File: config.mk
export PLATFORM = asap7
export DESIGN_NAME = shift_deser
export DESIGN_NICKNAME = d
export VERILOG_FILES = /design/src/rtl/shift_deser.sv
export SDC_FILE = /design/constraint.sdc
export NUM_CORES = 1
export LEC_CHECK = 0
export BUFFER_PORTS_ARGS = -buffer_cell BUFx2_ASAP7_75t_R
export CORE_MARGIN = 2
export CORE_UTILIZATION = 54
export CORNER = BC
export CTS_CLUSTER_SIZE = 8
export DETAILED_ROUTE_END_ITERATION = 8
export PLACE_DENSITY = 0.79
export RECOVER_POWER = 25
export REMOVE_ABC_BUFFERS = 1
export SLEW_MARGIN = 10
export SYNTH_ARGS = -nofsm -noshare
export SYNTH_HDL_FRONTEND = slang
export SYNTH_SLANG_ARGS = --single-unit
File: constraint.sdc
# times in ps, capacitances in fF
create_clock -name clk -period 210 [get_ports clk]
set_clock_uncertainty 10 [all_clocks]
set_input_delay 42 -clock clk [delete_from_list [all_inputs] [get_ports clk]]
set_output_delay 42 -clock clk [all_outputs]
set_load 1 [all_outputs]
File: src/rtl/shift_deser.sv
// rtl/shift_deser.sv - serial-to-parallel receiver with one holding stage and sticky overrun
module shift_deser #(
  parameter int WIDTH = 10
) (
  input  logic                       clk,
  input  logic                       rst,
  input  logic                       serial_in,
  input  logic                       shift_en,
  input  logic                       frame_sync,
  input  logic                       out_ready,
  input  logic                       ovr_clr,
  output logic [WIDTH-1:0]           data_out,
  output logic                       data_valid,
  output logic                       overrun,
  output logic [$clog2(WIDTH+1)-1:0] bit_cnt
);

  localparam int CW = $clog2(WIDTH + 1);
  localparam logic [CW-1:0] LAST = CW'(WIDTH - 1);

  typedef enum logic {
    COLLECT = 1'b0,
    FULL    = 1'b1
  } state_t;

  state_t             r_state;
  // Only the upper WIDTH-1 bits of the shift register are ever reused.
  logic [WIDTH-2:0]   r_sr;
  logic [WIDTH-1:0]   r_data;
  logic [CW-1:0]      r_cnt;
  logic               r_ovr;

  logic [CW-1:0]      w_cnt_base;
  logic [WIDTH-1:0]   w_word;
  logic               w_complete;
  logic               w_free;
  logic               w_consume;

  assign w_cnt_base = frame_sync ? '0 : r_cnt;
  assign w_word     = {serial_in, r_sr};
  assign w_complete = shift_en && (w_cnt_base == LAST);
  assign w_free     = (r_state == COLLECT) || out_ready;
  assign w_consume  = (r_state == FULL) && out_ready;

  always_ff @(posedge clk) begin
    if (rst) begin
      r_state <= COLLECT;
      r_sr    <= '0;
      r_data  <= '0;
      r_cnt   <= '0;
      r_ovr   <= 1'b0;
    end else begin
      if (shift_en) begin
        r_sr <= w_word[WIDTH-1:1];
      end

      if (w_complete) begin
        r_cnt <= '0;
      end else if (shift_en) begin
        r_cnt <= w_cnt_base + CW'(1);
      end else begin
        r_cnt <= w_cnt_base;
      end

      if (w_complete && w_free) begin
        r_data <= w_word;
      end

      // A fresh drop beats a coincident clear.
      if (w_complete && !w_free) begin
        r_ovr <= 1'b1;
      end else if (ovr_clr) begin
        r_ovr <= 1'b0;
      end

      case (r_state)
        COLLECT: if (w_complete) r_state <= FULL;
        FULL:    if (w_consume && !w_complete) r_state <= COLLECT;
        default: r_state <= COLLECT;
      endcase
    end
  end

  assign data_out   = r_data;
  assign data_valid = (r_state == FULL);
  assign overrun    = r_ovr;
  assign bit_cnt    = r_cnt;

endmodule

File: asap7_excerpts/config.mk
# Excerpt of asap7/config.mk
# A value set with ?= is a default, which the design's own settings replace.
export DONT_USE_CELLS          = *x1p*_ASAP7* *xp*_ASAP7*
export DONT_USE_CELLS          += SDF* ICG*
export PLACE_DENSITY ?= 0.60
export MIN_ROUTING_LAYER       ?= M2
export MIN_CLK_ROUTING_LAYER   ?= M4
export MAX_ROUTING_LAYER       ?= M7
File: asap7_excerpts/tech.lef
# Excerpt of asap7/lef/asap7_tech_1x_201209.lef
LAYER M2
  TYPE ROUTING ;
  DIRECTION HORIZONTAL ;
  WIDTH 0.018 ;
  PITCH 0.045 0.036 ;
END M2
LAYER M3
  TYPE ROUTING ;
  DIRECTION VERTICAL ;
  PITCH 0.036 ;
  WIDTH 0.018 ;
END M3
LAYER M4
  TYPE ROUTING ;
  DIRECTION HORIZONTAL ;
  PITCH 0.048 ;
  WIDTH 0.024 ;
END M4
LAYER M5
  TYPE ROUTING ;
  DIRECTION VERTICAL ;
  PITCH 0.048 ;
  WIDTH 0.024 ;
END M5
LAYER M6
  TYPE ROUTING ;
  DIRECTION HORIZONTAL ;
  PITCH 0.064 ;
  WIDTH 0.032 ;
END M6
LAYER M7
  TYPE ROUTING ;
  DIRECTION VERTICAL ;
  PITCH 0.064 ;
  WIDTH 0.032 ;
  TYPE ROUTING ;
  DIRECTION VERTICAL ;
END M7
# Excerpt of asap7/lef/asap7sc7p5t_28_R_1x_220121a.lef
SITE asap7sc7p5t
  CLASS CORE ;
  SIZE 0.054 BY 0.270 ;
END asap7sc7p5t
File: asap7_excerpts/setRC.tcl
# Excerpt of asap7/setRC.tcl
# kohm/um and fF/um, for estimates until the routed wires are extracted.
set_layer_rc -layer M2 -resistance 4.62311E-02 -capacitance 1.84542E-01
set_layer_rc -layer M3 -resistance 3.63251E-02 -capacitance 1.53955E-01
set_layer_rc -layer M4 -resistance 2.03083E-02 -capacitance 1.89434E-01
set_layer_rc -layer M5 -resistance 1.93005E-02 -capacitance 1.71593E-01
set_layer_rc -layer M6 -resistance 1.18619E-02 -capacitance 1.76146E-01
set_layer_rc -layer M7 -resistance 1.25311E-02 -capacitance 1.47030E-01
set_wire_rc -signal -resistance 3.23151E-02 -capacitance 1.73323E-01
set_wire_rc -clock -resistance 5.13971E-02 -capacitance 1.44549E-01
File: asap7_excerpts/cells.lib
/* Parts of the Liberty data used for synthesis and timing (excerpt, values as in the source). It
   holds, for a selection of cell families, the type with the most instances after synthesis of the
   first run. It also covers part of the worst setup path after layout of the first run. Delay
   tables are given for some arcs of that path, cut to the rows and columns near its slews and
   loads. Units and nominal conditions, the same in each file, are given once. Other cells,
   attributes and tables are omitted. */
/* asap7/lib/NLDM/asap7sc7p5t_INVBUF_RVT_FF_nldm_220122.lib.gz */
library (asap7sc7p5t_INVBUF_RVT_FF_nldm_211120) {
  delay_model : table_lookup;
  capacitive_load_unit (1,ff);
  leakage_power_unit : "1pW";
  time_unit : "1ps";
  voltage_unit : "1V";
  nom_temperature : 0;
  nom_voltage : 0.77;
  operating_conditions (PVT_0P77V_0C) {
    process : 1;
    temperature : 0;
    voltage : 0.77;
  }
  lu_table_template (delay_template_7x7_x1) {
    variable_1 : input_net_transition;
    variable_2 : total_output_net_capacitance;
  }
  cell (BUFx2_ASAP7_75t_R) {
    area : 0.0729;
    pin (Y) {
      direction : output;
      function : "A";
      max_capacitance : 92.16;
      timing () {
        related_pin : "A";
        timing_sense : positive_unate;
        timing_type : combinational;
        cell_rise (delay_template_7x7_x1) {
          index_1 ("10, 20");
          index_2 ("1.44, 2.88");
          values ( \
            "14.375, 16.6819", \
            "17.1077, 19.4002" \
          );
        }
      }
    }
    pin (A) {
      direction : input;
      capacitance : 0.577042;
    }
  }
  cell (BUFx3_ASAP7_75t_R) {
    area : 0.08748;
    pin (Y) {
      direction : output;
      function : "A";
      max_capacitance : 92.16;
      timing () {
        related_pin : "A";
        timing_sense : positive_unate;
        timing_type : combinational;
        cell_fall (delay_template_7x7_x1) {
          index_1 ("20, 40");
          index_2 ("1.44, 2.88, 5.76");
          values ( \
            "16.8735, 18.4813, 21.196", \
            "21.4569, 23.1935, 26.0286" \
          );
        }
      }
    }
    pin (A) {
      direction : input;
      capacitance : 0.693513;
    }
  }
  cell (INVx1_ASAP7_75t_R) {
    area : 0.04374;
    leakage_power () {
      value : 32.6162;
    }
    pin (Y) {
      direction : output;
      function : "!A";
      max_capacitance : 46.08;
      timing () {
        related_pin : "A";
        timing_sense : negative_unate;
        timing_type : combinational;
        cell_rise (delay_template_7x7_x1) {
          index_1 ("10, 20");
          index_2 ("0.72, 1.44, 2.88, 5.76");
          values ( \
            "6.61307, 8.77241, 12.5882, 20.1878", \
            "8.68634, 11.5546, 16.0743, 23.6779" \
          );
        }
      }
    }
    pin (A) {
      direction : input;
      capacitance : 0.683716;
    }
  }
}
/* asap7/lib/NLDM/asap7sc7p5t_OA_RVT_FF_nldm_211120.lib.gz */
library (asap7sc7p5t_OA_RVT_FF_nldm_211120) {
  cell (OA211x2_ASAP7_75t_R) {
    area : 0.11664;
    leakage_power () {
      value : 109.87;
    }
    pin (Y) {
      direction : output;
      function : "(A1 * B * C) + (A2 * B * C)";
      max_capacitance : 92.16;
    }
    pin (A1) {
      direction : input;
      capacitance : 0.541166;
    }
    pin (A2) {
      direction : input;
      capacitance : 0.570419;
    }
    pin (B) {
      direction : input;
      capacitance : 0.437017;
    }
    pin (C) {
      direction : input;
      capacitance : 0.447261;
    }
  }
}
/* asap7/lib/NLDM/asap7sc7p5t_SIMPLE_RVT_FF_nldm_211120.lib.gz */
library (asap7sc7p5t_SIMPLE_RVT_FF_nldm_250407) {
  cell (NAND2x1_ASAP7_75t_R) {
    area : 0.08748;
    cell_leakage_power : 73.0228;
    leakage_power () {
      value : 73.0228;
    }
    pin (Y) {
      direction : output;
      function : "(!A) + (!B)";
      max_capacitance : 46.08;
    }
    pin (A) {
      direction : input;
      capacitance : 1.07898;
    }
    pin (B) {
      direction : input;
      capacitance : 1.08055;
    }
  }
  cell (OR3x1_ASAP7_75t_R) {
    area : 0.08748;
    cell_leakage_power : 72.8067;
    leakage_power () {
      value : 72.8067;
    }
    pin (Y) {
      direction : output;
      function : "(A) + (B) + (C)";
      max_capacitance : 46.08;
    }
    pin (A) {
      direction : input;
      capacitance : 0.653695;
    }
    pin (B) {
      direction : input;
      capacitance : 0.613187;
    }
    pin (C) {
      direction : input;
      capacitance : 0.646268;
    }
  }
}
/* asap7/lib/NLDM/asap7sc7p5t_SEQ_RVT_FF_nldm_220123.lib */
library (asap7sc7p5t_SEQ_RVT_FF_nldm_220123) {
  lu_table_template (delay_template_7x7) {
    variable_1 : input_net_transition;
    variable_2 : total_output_net_capacitance;
  }
  cell (DFFHQNx1_ASAP7_75t_R) {
    area : 0.2916;
    leakage_power () {
      value : 150.698;
    }
    pin (QN) {
      direction : output;
      function : "IQN";
      max_capacitance : 46.08;
      timing () {
        related_pin : "CLK";
        timing_sense : non_unate;
        timing_type : rising_edge;
        cell_fall (delay_template_7x7) {
          index_1 ("20, 40, 80");
          index_2 ("2.88, 5.76");
          values ( \
            "45.8049, 54.6668", \
            "49.7248, 58.5865", \
            "54.8955, 63.7651" \
          );
        }
      }
    }
    pin (CLK) {
      direction : input;
      capacitance : 0.52201;
    }
    pin (D) {
      direction : input;
      capacitance : 0.62135;
    }
    ff (IQN,IQNN) {
      clocked_on : "CLK";
      next_state : "!D";
    }
  }
}
Use of the excerpt's cells after synthesis of the first run
{ "synth_cell_usage": {"columns": ["cell_type", "count", "area_um2"], "rows": [
  ["INVx1", 26, 1.137],
  ["DFFHQNx1", 25, 7.290],
  ["OA211x2", 19, 2.216],
  ["NAND2x1", 10, 0.875],
  ["OR3x1", 10, 0.875],
  ["BUFx2", 3, 0.219],
  ["other types (16)", 30, 3.470],
  ["total", 123, 16.082]
]} }

Worst setup path after layout of the first run, arc by arc
Extracted parasitics: loads include the wires, and delays are computed at the effective capacitance, not at the whole load.
{ "layout_path_start": {"path_kind": "flip-flop to output port", "launch_clock_arrival_ps": 35.8} }
{ "layout_arcs": {"columns": ["cell_type", "pins", "edge_in_out", "wire_delay_in_ps", "input_transition_ps", "load_cap_fF", "cell_delay_ps", "out_arrival_ps"], "rows": [
  ["DFFHQNx1", "CLK->QN", "rise->fall", 0.0, 29.9, 2.88, 47.6, 83.4],
  ["BUFx3", "A->Y", "fall->fall", 0.2, 25.1, 4.25, 20.9, 104.5],
  ["INVx1", "A->Y", "fall->rise", 0.2, 11.2, 2.14, 11.0, 115.7],
  ["BUFx2", "A->Y", "rise->rise", 0.1, 15.7, 1.35, 15.7, 131.5]
]} }
{ "layout_path_end": {"arrival_ps": 131.7, "t_required_ps": 158.0, "path_slack_ps": 26.3} }

==> tab_implementation.tex, run 1 <==
\begin{tabular}{lr}
\hline
Metric & Value \\
\hline
\multicolumn{2}{l}{\textbf{Status}} \\
\quad Result of the run & completed \\
\multicolumn{2}{l}{\textbf{Timing}} \\
\quad RSZ-0062 raised after global routing & false \\
\quad Slew at the pin closest to its max-slew limit & 87.6 ps \\
\quad Final TNS setup & 0 ps \\
\quad WHS & 4.41 ps \\
\quad Number of slew-limit violations in the final report & 0 \\
\quad Number of endpoints with negative hold slack in the final report & 0 \\
\quad Maximum clock rate & 5440 MHz \\
\quad Number of endpoints failing setup at the final stage & 0 \\
\quad Fin crit period & 184 ps \\
\quad Crit share post-route & between 80 and 90\% \\
\quad Worst relative slew slack & 72.6\% \\
\multicolumn{2}{l}{\textbf{Synthesis}} \\
\quad Synthesized netlist cell count & 123 \\
\quad Yosys reg bits & 25 \\
\quad Commonest register cell after synthesis & DFFHQNx1 \\
\quad Sequential share of the synthesized area & 45.3\% \\
\quad Share of synthesized registers carrying an async set or reset & 0\% \\
\quad Library cells used by synthesis & 22 \\
\quad Cell taking the most area after synthesis & DFFHQNx1 \\
\quad Most instantiated cells after synthesis & 26 x INVx1, 25 x DFFHQNx1, 19 x OA211x2 \\
\quad Most frequent cell after synthesis & INVx1 \\
\quad Avg Synthesized Cell Area & 0.131 um\^{}2 \\
\quad Fraction of synthesized cell area taken by the top area cell type & 45.3\% \\
\quad Dominant cells by area after synthesis & DFFHQNx1 45\%, OA211x2 14\%, INVx1 7.1\%, NAND2x1 5.4\%, OR3x1 5.4\% \\
\quad Area of the mapped netlist & about 16 um\^{}2 \\
\quad Total of warnings raised by yosys & 1 \\
\multicolumn{2}{l}{\textbf{Routing}} \\
\quad Count of antenna-violating nets left after detailed routing & 0 \\
\quad Starting DRT DRC Count & 23 \\
\quad M4 wire len & 30 um \\
\quad M3 routed WL & 135 um \\
\quad Via density & 5.83 \\
\quad Final routed DRC violation total & 0 \\
\quad DRT M2 WL & approximately 100 um \\
\quad Total number of vias & 1066 \\
\quad Total routed wirelength & around 280 um \\
\quad Final routed wire length divided by cell count & between 1.5 and 2 um \\
\quad 1st-pass router iterations & 2 \\
\multicolumn{2}{l}{\textbf{Worst setup path}} \\
\quad Critical path type & reg2out \\
\quad Number of cells traversed by the worst register-to-register path & 4 \\
\quad Startpoint of the worst register-to-register path & bit\_cnt[2] \\
\quad Cell-by-cell trace of the critical path & BUFx3 -> INVx1 -> BUFx2 \\
\quad Worst Path Max Fanout & 5 \\
\quad CP required & roughly 160 ps \\
\quad Kind of capture point of the worst setup path & output pin \\
\quad Capture instance of the worst register-to-register path & data\_out[0] \\
\quad Slowest library cell on the worst path & DFFHQNx1 \\
\quad Crit path arrival time & 132 ps \\
\quad CP Depth & 3 \\
\quad CP delay by family, top & flip-flops \\
\quad Delay of the slowest cell on the worst path & 48 ps \\
\quad Worst setup SP type & flop \\
\quad Worst Path Buf+Inv & 3 \\
\quad Slack of the worst reg-to-reg path & 35 ps \\
\multicolumn{2}{l}{\textbf{Global routing}} \\
\quad Vias in the first global route & 1046 \\
\quad Maximum number of pins on one net before global-route repair & 23 \\
\quad Wire length of the first global-routing pass & 446 um \\
\quad GRT M3 Usage & 7.41\% \\
\quad Routing usage on M2 & 7.75\% \\
\quad Grt peak-use layer & M2 \\
\quad Global route overflow & 0 \\
\quad Global-route M4 utilization & 2.51\% \\
\quad Overall routing resource usage & 3.85\% \\
\multicolumn{2}{l}{\textbf{Clock tree}} \\
\quad Clock transition at the registers of the reported paths & 30 ps \\
\quad Total number of H-tree levels & 1 \\
\quad TritonCTS clock tree & built \\
\quad CTS resizes & 0 \\
\quad Number of clock sinks & 25 \\
\quad Worst-case clock buffer depth & 2 \\
\quad Clock buffer count from CTS & 3 \\
\quad Number of setup buffers added after CTS & 0 \\
\quad Clock Latency Late Sink & 36 ps \\
\quad Root buffer cell & BUFx2 \\
\quad Post-CTS Hold Buffers & 0 \\
\multicolumn{2}{l}{\textbf{Place}} \\
\quad Number of buffer cells added on primary ports & 22 \\
\quad DP HPWL & 218 um \\
\quad Placed standard-cell area & 18.3 um\^{}2 \\
\quad Last weighted congestion value of the routability-driven placer & 0.513 \\
\multicolumn{2}{l}{\textbf{Hold path}} \\
\quad Min-Delay Startpoint & rst \\
\quad Hold Path Sink & bit\_cnt[3] \\
\quad Tightest Hold Check Type & in2reg \\
\quad Worst hold path stage count & 2 \\
\multicolumn{2}{l}{\textbf{Power and ir drop}} \\
\quad Maximum vdd ir drop & 0.0106 V \\
\quad Power per cell area & 17300 nW/um\^{}2 \\
\quad Leakage power total & 0.0117 uW \\
\quad PnR Total Power & $\sim$320 uW \\
\multicolumn{2}{l}{\textbf{Floorplan}} \\
\quad Die boundary height & 9.46 um \\
\quad Total number of placement rows & 19 \\
\quad Width of the chip & 9.46 um \\
\quad Initial Util & 58.1\% \\
\quad Die outline area & 89.4 um\^{}2 \\
\quad Total core area & between 20 and 30 um\^{}2 \\
\quad IO Count & 23 \\
\multicolumn{2}{l}{\textbf{Finish}} \\
\quad Final instance area & 18.7 um\^{}2 \\
\quad Nets@finish & around 150 \\
\quad Fraction of final layout cells with drive strength greater than 1 & 40.7\% \\
\quad Signed area change from the synthesized netlist to the final layout & 16.3\% \\
\quad Number of inserted diodes & 0 \\
\quad Number of inserted filler cells in the final layout & 169 \\
\quad Share of the core filled with cells in the final layout & 67.5\% \\
\multicolumn{2}{l}{\textbf{Flow run}} \\
\quad Max-cap violations & 0 \\
\hline
\end{tabular}
[cells in the final DEF, fill, tap and decap left out]
cell type | netlist | layout
NOR2x1 | 3 | 4
BUFx12 | 0 | 1
OA21x2 | 1 | 1
AND3x1 | 5 | 5
NAND2x2 | 2 | 2
INVx1 | 26 | 26
OR4x1 | 2 | 2
AOI211x1 | 2 | 2
AND2x2 | 2 | 2
OA211x2 | 19 | 19
INVx3 | 1 | 1
OR5x1 | 1 | 1
BUFx2 | 3 | 25
NOR2x2 | 2 | 1
OR3x4 | 1 | 1
AO21x1 | 1 | 1
OR3x2 | 1 | 1
DFFHQNx1 | 25 | 25
BUFx3 | 0 | 2
NAND2x1 | 10 | 10
XNOR2x2 | 2 | 2
OR3x1 | 10 | 10
OR2x2 | 1 | 1
[per-stage QoR]
step / std cells / worst slack [ps]
floorplan: 117 / 32.5
global placement: 179 / 26.0
detailed placement: 179 / 25.3
CTS: 183 / 26.1
global route: 183 / 22.6
finish: 183 / 26.3
[sequential cells by signal, summed over array words and instances (netlist names)]
name,flops
r_sr,9
data_valid,1
data_out,10
overrun,1
bit_cnt,4
[layout make-up]
| cell class | count | area, um^2 | share of cell area, % |
|---|---|---|---|
| inverters | 27 | 1.21 | 6.47 |
| flip-flops and latches | 25 | 7.29 | 39.0 |
| clock buffers | 4 | 0.452 | 2.42 |
| multi-input cells | 65 | 6.87 | 36.7 |
| repair buffers | 24 | 1.78 | 9.51 |
| well taps | 38 | 1.11 | 5.92 |
[cells by family (layout without fill, tap and decap cells)]
group                     count (synthesis)  in the layout  synth area share (%)
buffers and inverters                    33             55                  11.6
DFF                                      25             25                  45.3
AOI/OAI and AO/OA                        23             23                  17.1
and+or+nand+nor                          40             40                  23.9
xor gates and xnor gates                  2              2                  1.99
[report_power, final]
part           switching [uW]  leakage, uW  total (uW)  internal [uW]
sequential               3.76      0.00409         188            184
combinational            15.3      0.00728        27.9           12.6
clock                    55.3     0.000359         107           52.0
total                    74.4       0.0117         323            248
[worst max-delay path by stage]
stage,start,endpoint,slack [ps]
after CTS,bit_cnt[1],bit_cnt[1],26
after floorplan,bit_cnt[1],data_out[0],33
after detailed placement,out_ready,data_out[0],25
after global routing,bit_cnt[1],bit_cnt[1],23
after global placement,out_ready,data_out[0],26
final,bit_cnt[1],bit_cnt[1],26
[per-layer routing]
layer,vias up,share of wire (%)
M1,447,-
M2,547,36
M3,52,49
M4,18,11
M5,2,3.3
M6,0,0
M7,-,0
No activity file was read; power rests on OpenSTA's default activity.
==> run 2, diff against run 1 <==
--- a/config.mk
+++ b/config.mk
@@ -11,7 +11,7 @@
 export CORNER = BC
 export CTS_CLUSTER_SIZE = 8
 export DETAILED_ROUTE_END_ITERATION = 8
-export PLACE_DENSITY = 0.79
+export PLACE_DENSITY = 0.78
 export RECOVER_POWER = 25
 export REMOVE_ABC_BUFFERS = 1
 export SLEW_MARGIN = 10
==> tab_implementation.tex, run 2 (synthesis results as in run 1) <==
\begin{tabular}{lr}
\hline
Metric & Value \\
\hline
\multicolumn{2}{l}{\textbf{Power and ir drop}} \\
\quad Share of total power consumed by net switching & between 20 and 25\% \\
\quad Power share of the combinational group & 9.4\% \\
\quad Clock share of power & between 20\% and 30\% \\
\quad Power per cell area & 15800 nW/um\^{}2 \\
\quad Maximum vdd ir drop & 0.00588 V \\
\quad Net Switching & approximately 70 uW \\
\quad Internal power of the cells & 222 uW \\
\quad Seq pwr share & 64.0\% \\
\quad Leakage power total & 0.0115 uW \\
\multicolumn{2}{l}{\textbf{Worst setup path}} \\
\quad Worst setup SP type & flop \\
\quad CP required & 158 ps \\
\quad Slack of the worst reg-to-reg path & about 34 ps \\
\quad Worst Path Max Fanout & 5 \\
\quad Crit path arrival time & around 130 ps \\
\quad Startpoint of the worst register-to-register path & bit\_cnt[2] \\
\quad Kind of capture point of the worst setup path & output pin \\
\quad Capture instance of the worst register-to-register path & data\_out[0] \\
\quad Critical path type & reg2out \\
\quad Number of cells traversed by the worst register-to-register path & 4 \\
\multicolumn{2}{l}{\textbf{Routing}} \\
\quad Total routed wirelength & 267 um \\
\quad Count of antenna-violating nets left after detailed routing & 0 \\
\quad 1st-pass router iterations & 4 \\
\quad Final routed wire length divided by cell count & 1.46 um \\
\quad Total number of vias & roughly 1.1k \\
\quad Via density & 5.82 \\
\quad Final routed DRC violation total & 0 \\
\quad Starting DRT DRC Count & 9 \\
\multicolumn{2}{l}{\textbf{Clock tree}} \\
\quad Clock buffer count from CTS & 3 \\
\quad Post-CTS Hold Buffers & 0 \\
\quad Clock Latency Late Sink & 36 ps \\
\quad CTS resizes & 0 \\
\quad Number of setup buffers added after CTS & 0 \\
\quad Number of clock sinks & 25 \\
\quad Root buffer cell & BUFx2 \\
\quad Worst-case clock buffer depth & 2 \\
\quad Total number of H-tree levels & 1 \\
\quad Clock transition at the registers of the reported paths & 30 ps \\
\quad TritonCTS clock tree & built \\
\multicolumn{2}{l}{\textbf{Flow run}} \\
\quad Max-cap violations & 0 \\
\multicolumn{2}{l}{\textbf{Timing}} \\
\quad Fin crit period & 184 ps \\
\quad WHS & 4.50 ps \\
\quad Crit share post-route & 87.7\% \\
\quad Number of endpoints with negative hold slack in the final report & 0 \\
\quad Final TNS setup & 0 ps \\
\quad Number of endpoints failing setup at the final stage & 0 \\
\quad RSZ-0062 raised after global routing & false \\
\quad Slew at the pin closest to its max-slew limit & 81.4 ps \\
\quad Maximum clock rate & around 5400 MHz \\
\quad Number of slew-limit violations in the final report & 0 \\
\quad Worst relative slew slack & approximately three quarters \\
\multicolumn{2}{l}{\textbf{Global routing}} \\
\quad Vias in the first global route & 985 \\
\quad Global-route M4 utilization & between 2 and 3\% \\
\quad GRT M3 Usage & 7.51\% \\
\quad Wire length of the first global-routing pass & 438 um \\
\quad Global route overflow & 0 \\
\quad Routing usage on M2 & under 10\% \\
\quad Overall routing resource usage & 3.76\% \\
\quad Grt peak-use layer & M3 \\
\quad Maximum number of pins on one net before global-route repair & 23 \\
\multicolumn{2}{l}{\textbf{Hold path}} \\
\quad Min-Delay Startpoint & rst \\
\quad Hold Path Sink & bit\_cnt[3] \\
\quad Worst hold path stage count & 2 \\
\quad Tightest Hold Check Type & in2reg \\
\multicolumn{2}{l}{\textbf{Place}} \\
\quad Last weighted congestion value of the routability-driven placer & 0.501 \\
\quad Cell count after placement & around 180 \\
\quad DP HPWL & 207 um \\
\quad Number of buffer cells added on primary ports & 22 \\
\multicolumn{2}{l}{\textbf{Floorplan}} \\
\quad Die boundary height & 9.46 um \\
\quad Die outline area & 89.4 um\^{}2 \\
\quad Initial Util & 58.1\% \\
\quad Width of the chip & 9.46 um \\
\quad Total core area & 27.7 um\^{}2 \\
\quad Total number of placement rows & 19 \\
\quad IO Count & 23 \\
\multicolumn{2}{l}{\textbf{Finish}} \\
\quad Number of inserted diodes & 0 \\
\quad Nets@finish & 153 \\
\quad Most used cells in the layout excluding fill and tap cells & 26 x INVx1, 26 x BUFx2, 25 x DFFHQNx1 \\
\quad Fraction of final layout cells with drive strength greater than 1 & between 40\% and 50\% \\
\quad Final instance count without filler cells & 183 \\
\quad Max FFs per register & 10 \\
\quad Number of inserted filler cells in the final layout & 149 \\
\quad Signed area change from the synthesized netlist to the final layout & 15.3\% \\
\multicolumn{2}{l}{\textbf{Status}} \\
\quad Result of the run & completed \\
\hline
\end{tabular}
[run 2: cell types whose count changed in the layout (fill, tap and decap cells not counted)]
cell,before,now
BUFx2,25,26
BUFx12,1,0
[run 2: worst max-delay path: stages, from the launching register on]
cell      delay (ps)
DFFHQNx1          48
BUFx3             21
INVx1             11
BUFx2             16
[run 2: how the worst max path moves through the flow]
stage                     startpoint  slack, ps  cells past startpoint          end
after global routing      bit_cnt[1]         20                      3   bit_cnt[1]
after detailed placement   out_ready         25                      5  data_out[0]
after global placement     out_ready         26                      5  data_out[0]
after CTS                 bit_cnt[1]         25                      3   bit_cnt[1]
after floorplan           bit_cnt[1]         33                      4  data_out[0]
final                     bit_cnt[1]         26                      3   bit_cnt[1]
[run 2: layout make-up]
| type | instances | area, um^2 | share of cell area (%) |
|---|---|---|---|
| clock buffer | 4 | 0.292 | 1.57 |
| inverter | 27 | 1.21 | 6.53 |
| multi-input combinational | 65 | 6.87 | 37.0 |
| sequential | 25 | 7.29 | 39.3 |
| tap | 38 | 1.11 | 5.97 |
| timing repair buffer | 24 | 1.78 | 9.59 |
[run 2: stage by stage]
stage	util, %	total power [uW]	cell area (um^2)	worst slack [ps]
3_3_place_gp	66.1	222	18.3	26.0
6_report	66.9	293	18.5	25.9
3_5_place_dp	66.1	223	18.3	24.7
5_1_grt	66.9	302	18.5	20.3
2_1_floorplan	-	212	15.4	32.5
4_1_cts	67.2	295	18.6	24.8
[run 2: power by group through the flow]
| stage | clock, uW | sequential [uW] | combinational (uW) |
|---|---|---|---|
| after floorplan | 0 | 195 | 17.6 |
| after global placement | 0 | 195 | 27.7 |
| after detailed placement | 0 | 195 | 28.0 |
| after CTS | 78.8 | 188 | 28.1 |
| after global routing | 85.1 | 188 | 29.0 |
| final | 77.6 | 188 | 27.7 |
[run 2: metal layers]
| metal | vias up | share of wire (%) | wire length, um |
|---|---|---|---|
| M6 | 0 | 0 | 0 |
| M5 | 0 | 2.2 | 6 |
| M2 | 556 | 39 | 104 |
| M3 | 48 | 48 | 129 |
| M1 | 447 | - | - |
| M4 | 14 | 10 | 27 |
| M7 | - | 0 | 0 |
==> run 3, diff against run 2 <==
--- a/config.mk
+++ b/config.mk
@@ -5,13 +5,14 @@
 export SDC_FILE = /design/constraint.sdc
 export NUM_CORES = 1
 export LEC_CHECK = 0
+export ABC_AREA = 1
 export BUFFER_PORTS_ARGS = -buffer_cell BUFx2_ASAP7_75t_R
 export CORE_MARGIN = 2
-export CORE_UTILIZATION = 54
+export CORE_UTILIZATION = 56
 export CORNER = BC
 export CTS_CLUSTER_SIZE = 8
 export DETAILED_ROUTE_END_ITERATION = 8
-export PLACE_DENSITY = 0.78
+export PLACE_DENSITY = 0.79
 export RECOVER_POWER = 25
 export REMOVE_ABC_BUFFERS = 1
 export SLEW_MARGIN = 10
==> tab_implementation.tex, run 3 <==
\begin{tabular}{lr}
\hline
Metric & Value \\
\hline
\multicolumn{2}{l}{\textbf{Status}} \\
\quad Result of the run & completed \\
\multicolumn{2}{l}{\textbf{Synthesis}} \\
\quad Total of warnings raised by yosys & 1 \\
\quad Avg Synthesized Cell Area & 0.135 um\^{}2 \\
\quad Cell taking the most area after synthesis & DFFHQNx1 \\
\quad Library cells used by synthesis & 19 \\
\quad Most instantiated cells after synthesis & 26 x INVx1, 25 x DFFHQNx1, 20 x OA21x2 \\
\quad Yosys reg bits & 25 \\
\quad Share of synthesized registers carrying an async set or reset & 0\% \\
\quad Commonest register cell after synthesis & DFFHQNx1 \\
\quad Sequential share of the synthesized area & about two fifths \\
\quad Dominant cells by area after synthesis & DFFHQNx1 39\%, OA21x2 11\%, NAND3x1 9.4\%, AOI21x1 6.9\%, OAI21x1 6.9\% \\
\quad Area of the mapped netlist & 18.7 um\^{}2 \\
\quad Fraction of synthesized cell area taken by the top area cell type & 38.9\% \\
\quad Synthesized netlist cell count & 139 \\
\quad Most frequent cell after synthesis & INVx1 \\
\multicolumn{2}{l}{\textbf{Timing}} \\
\quad RSZ-0062 raised after global routing & false \\
\quad Number of endpoints with negative hold slack in the final report & 0 \\
\quad Number of endpoints failing setup at the final stage & 0 \\
\quad Final TNS setup & 0 ps \\
\quad Crit share post-route & 84.9\% \\
\quad Worst relative slew slack & 68.2\% \\
\quad Maximum clock rate & 5610 MHz \\
\quad Fin crit period & $\sim$180 ps \\
\quad Slew at the pin closest to its max-slew limit & 102 ps \\
\quad Number of slew-limit violations in the final report & 0 \\
\multicolumn{2}{l}{\textbf{Floorplan}} \\
\quad Die outline area & roughly 96 um\^{}2 \\
\quad Die boundary height & 9.78 um \\
\quad Total core area & about 31 um\^{}2 \\
\quad Initial Util & 60.6\% \\
\quad Total number of placement rows & 20 \\
\quad Width of the chip & 9.78 um \\
\quad IO Count & 23 \\
\multicolumn{2}{l}{\textbf{Worst setup path}} \\
\quad Worst Path Max Fanout & 8 \\
\quad Cell-by-cell trace of the critical path & INVx8 -> NAND2x2 -> NOR2x2 -> NAND2x2 -> BUFx3 -> OAI21x1 -> AOI21x1 \\
\quad Worst setup SP type & flop \\
\quad Kind of capture point of the worst setup path & flop \\
\quad Delay of the slowest cell on the worst path & roughly 65 ps \\
\quad CP required & 226 ps \\
\quad Critical path type & reg2reg \\
\quad Crit path arrival time & $\sim$190 ps \\
\quad CP most frequent cell & NAND2x2 \\
\quad Slowest library cell on the worst path & DFFHQNx1 \\
\multicolumn{2}{l}{\textbf{Clock tree}} \\
\quad CTS resizes & 0 \\
\quad Clock Latency Late Sink & between 30 and 40 ps \\
\quad Clock transition at the registers of the reported paths & 30 ps \\
\quad Number of setup buffers added after CTS & 0 \\
\quad Clock buffer count from CTS & 3 \\
\quad Root buffer cell & BUFx2 \\
\quad Total number of H-tree levels & 1 \\
\quad Number of clock sinks & 25 \\
\quad TritonCTS clock tree & built \\
\quad Post-CTS Hold Buffers & 0 \\
\quad Worst-case clock buffer depth & 2 \\
\multicolumn{2}{l}{\textbf{Place}} \\
\quad Last weighted congestion value of the routability-driven placer & about 0.50 \\
\quad Number of buffer cells added on primary ports & 22 \\
\quad DP HPWL & 255 um \\
\multicolumn{2}{l}{\textbf{Global routing}} \\
\quad Vias in the first global route & 1105 \\
\quad Overall routing resource usage & 3.99\% \\
\quad Wire length of the first global-routing pass & just over 500 um \\
\quad Global route overflow & 0 \\
\quad Maximum number of pins on one net before global-route repair & 14 \\
\multicolumn{2}{l}{\textbf{Finish}} \\
\quad Nets@finish & 170 \\
\quad Share of the core filled with cells in the final layout & around two thirds \\
\quad Signed area change from the synthesized netlist to the final layout & 13.3\% \\
\quad Fraction of final layout cells with drive strength greater than 1 & a little under two fifths \\
\quad Most used cells in the layout excluding fill and tap cells & 26 x INVx1, 26 x BUFx2, 25 x DFFHQNx1 \\
\quad Number of inserted filler cells in the final layout & 177 \\
\quad Number of inserted diodes & 0 \\
\quad Max FFs per register & 10 \\
\multicolumn{2}{l}{\textbf{Routing}} \\
\quad Highest routing layer actually used & M5 \\
\quad M4 wire len & 21 um \\
\quad Total number of vias & 1134 \\
\quad DRT M2 WL & 124 um \\
\quad Final routed wire length divided by cell count & 1.51 um \\
\quad Count of antenna-violating nets left after detailed routing & 0 \\
\quad Via density & 5.61 \\
\quad Total routed wirelength & 305 um \\
\quad Starting DRT DRC Count & 22 \\
\quad M3 routed WL & 144 um \\
\quad 1st-pass router iterations & 2 \\
\quad Final routed DRC violation total & 0 \\
\multicolumn{2}{l}{\textbf{Power and ir drop}} \\
\quad Leakage power total & 0.0129 uW \\
\quad Maximum vdd ir drop & roughly 0.008 V \\
\quad Power per cell area & between 10000 and 15000 nW/um\^{}2 \\
\multicolumn{2}{l}{\textbf{Hold path}} \\
\quad Tightest Hold Check Type & in2reg \\
\multicolumn{2}{l}{\textbf{Flow run}} \\
\quad Max-cap violations & 0 \\
\hline
\end{tabular}
-- run 3: final cells by class --
class	count	area, um^2	share of cell area, %
Tap cell	40	1.17	5.50
Multi-Input combinational cell	78	9.05	42.7
Sequential cell	25	7.29	34.4
Timing Repair Buffer	26	1.95	9.21
Clock buffer	4	0.292	1.37
Inverter	29	1.46	6.87
-- run 3: logic make-up (layout without fill, tap and decap cells) --
family	count (synthesis)	after routing	synth area share (%)
flops	25	25	38.9
compound gates	44	44	25.5
simple gates	34	34	22.8
buf+inv	36	59	12.7
-- run 3: per-stage QoR --
step | worst slack [ps] | total power (uW) | hold WS (ps) | area, um^2 | std cells
6_report | 31.7 | 298 | 11.5 | 21.2 | 202
5_1_grt | 27.9 | 307 | 9.33 | 21.2 | 202
4_1_cts | 31.5 | 300 | 11.2 | 21.2 | 202
3_5_place_dp | 23.7 | 227 | 34.0 | 20.9 | 198
3_3_place_gp | 26.3 | 227 | 33.3 | 20.9 | 198
2_1_floorplan | 9.48 | 215 | 26.7 | 17.8 | 132
-- run 3: path summary, 6_finish.rpt --
| kind | start | end | slack (ps) | cells after the start |
|---|---|---|---|---|
| min reg2reg | data_out[8] | data_out[8] | 35 | 3 |
| min | serial_in | r_sr[8] | 12 | 2 |
| max reg2reg | bit_cnt[3] | data_out[9] | 32 | 7 |
| max | bit_cnt[3] | data_out[9] | 32 | 7 |
-- run 3: report_power, final --
part           internal [uW]  leakage, uW  switching, uW
clock                   25.6     0.000174           51.9
sequential               183      0.00409           2.27
combinational           14.8      0.00860           19.6
total                    224       0.0129           73.8
-- run 3: routing by layer --
metal | GRT usage, % | vias up
M1 | - | 484
M2 | 8.55 | 589
M3 | 7.65 | 45
M4 | 1.58 | 16
M5 | 1.73 | 0
M6 | 0 | 0
M7 | 0 | -
-- run 3: worst max-delay path, delay by kind of cell, from the launching register on --
kind                   cells  cell delay, ps
AO/OA/AOI/OAI              2              18
buffers and inverters      2              31
flip-flops                 1              65
AND/OR/NAND/NOR            3              40
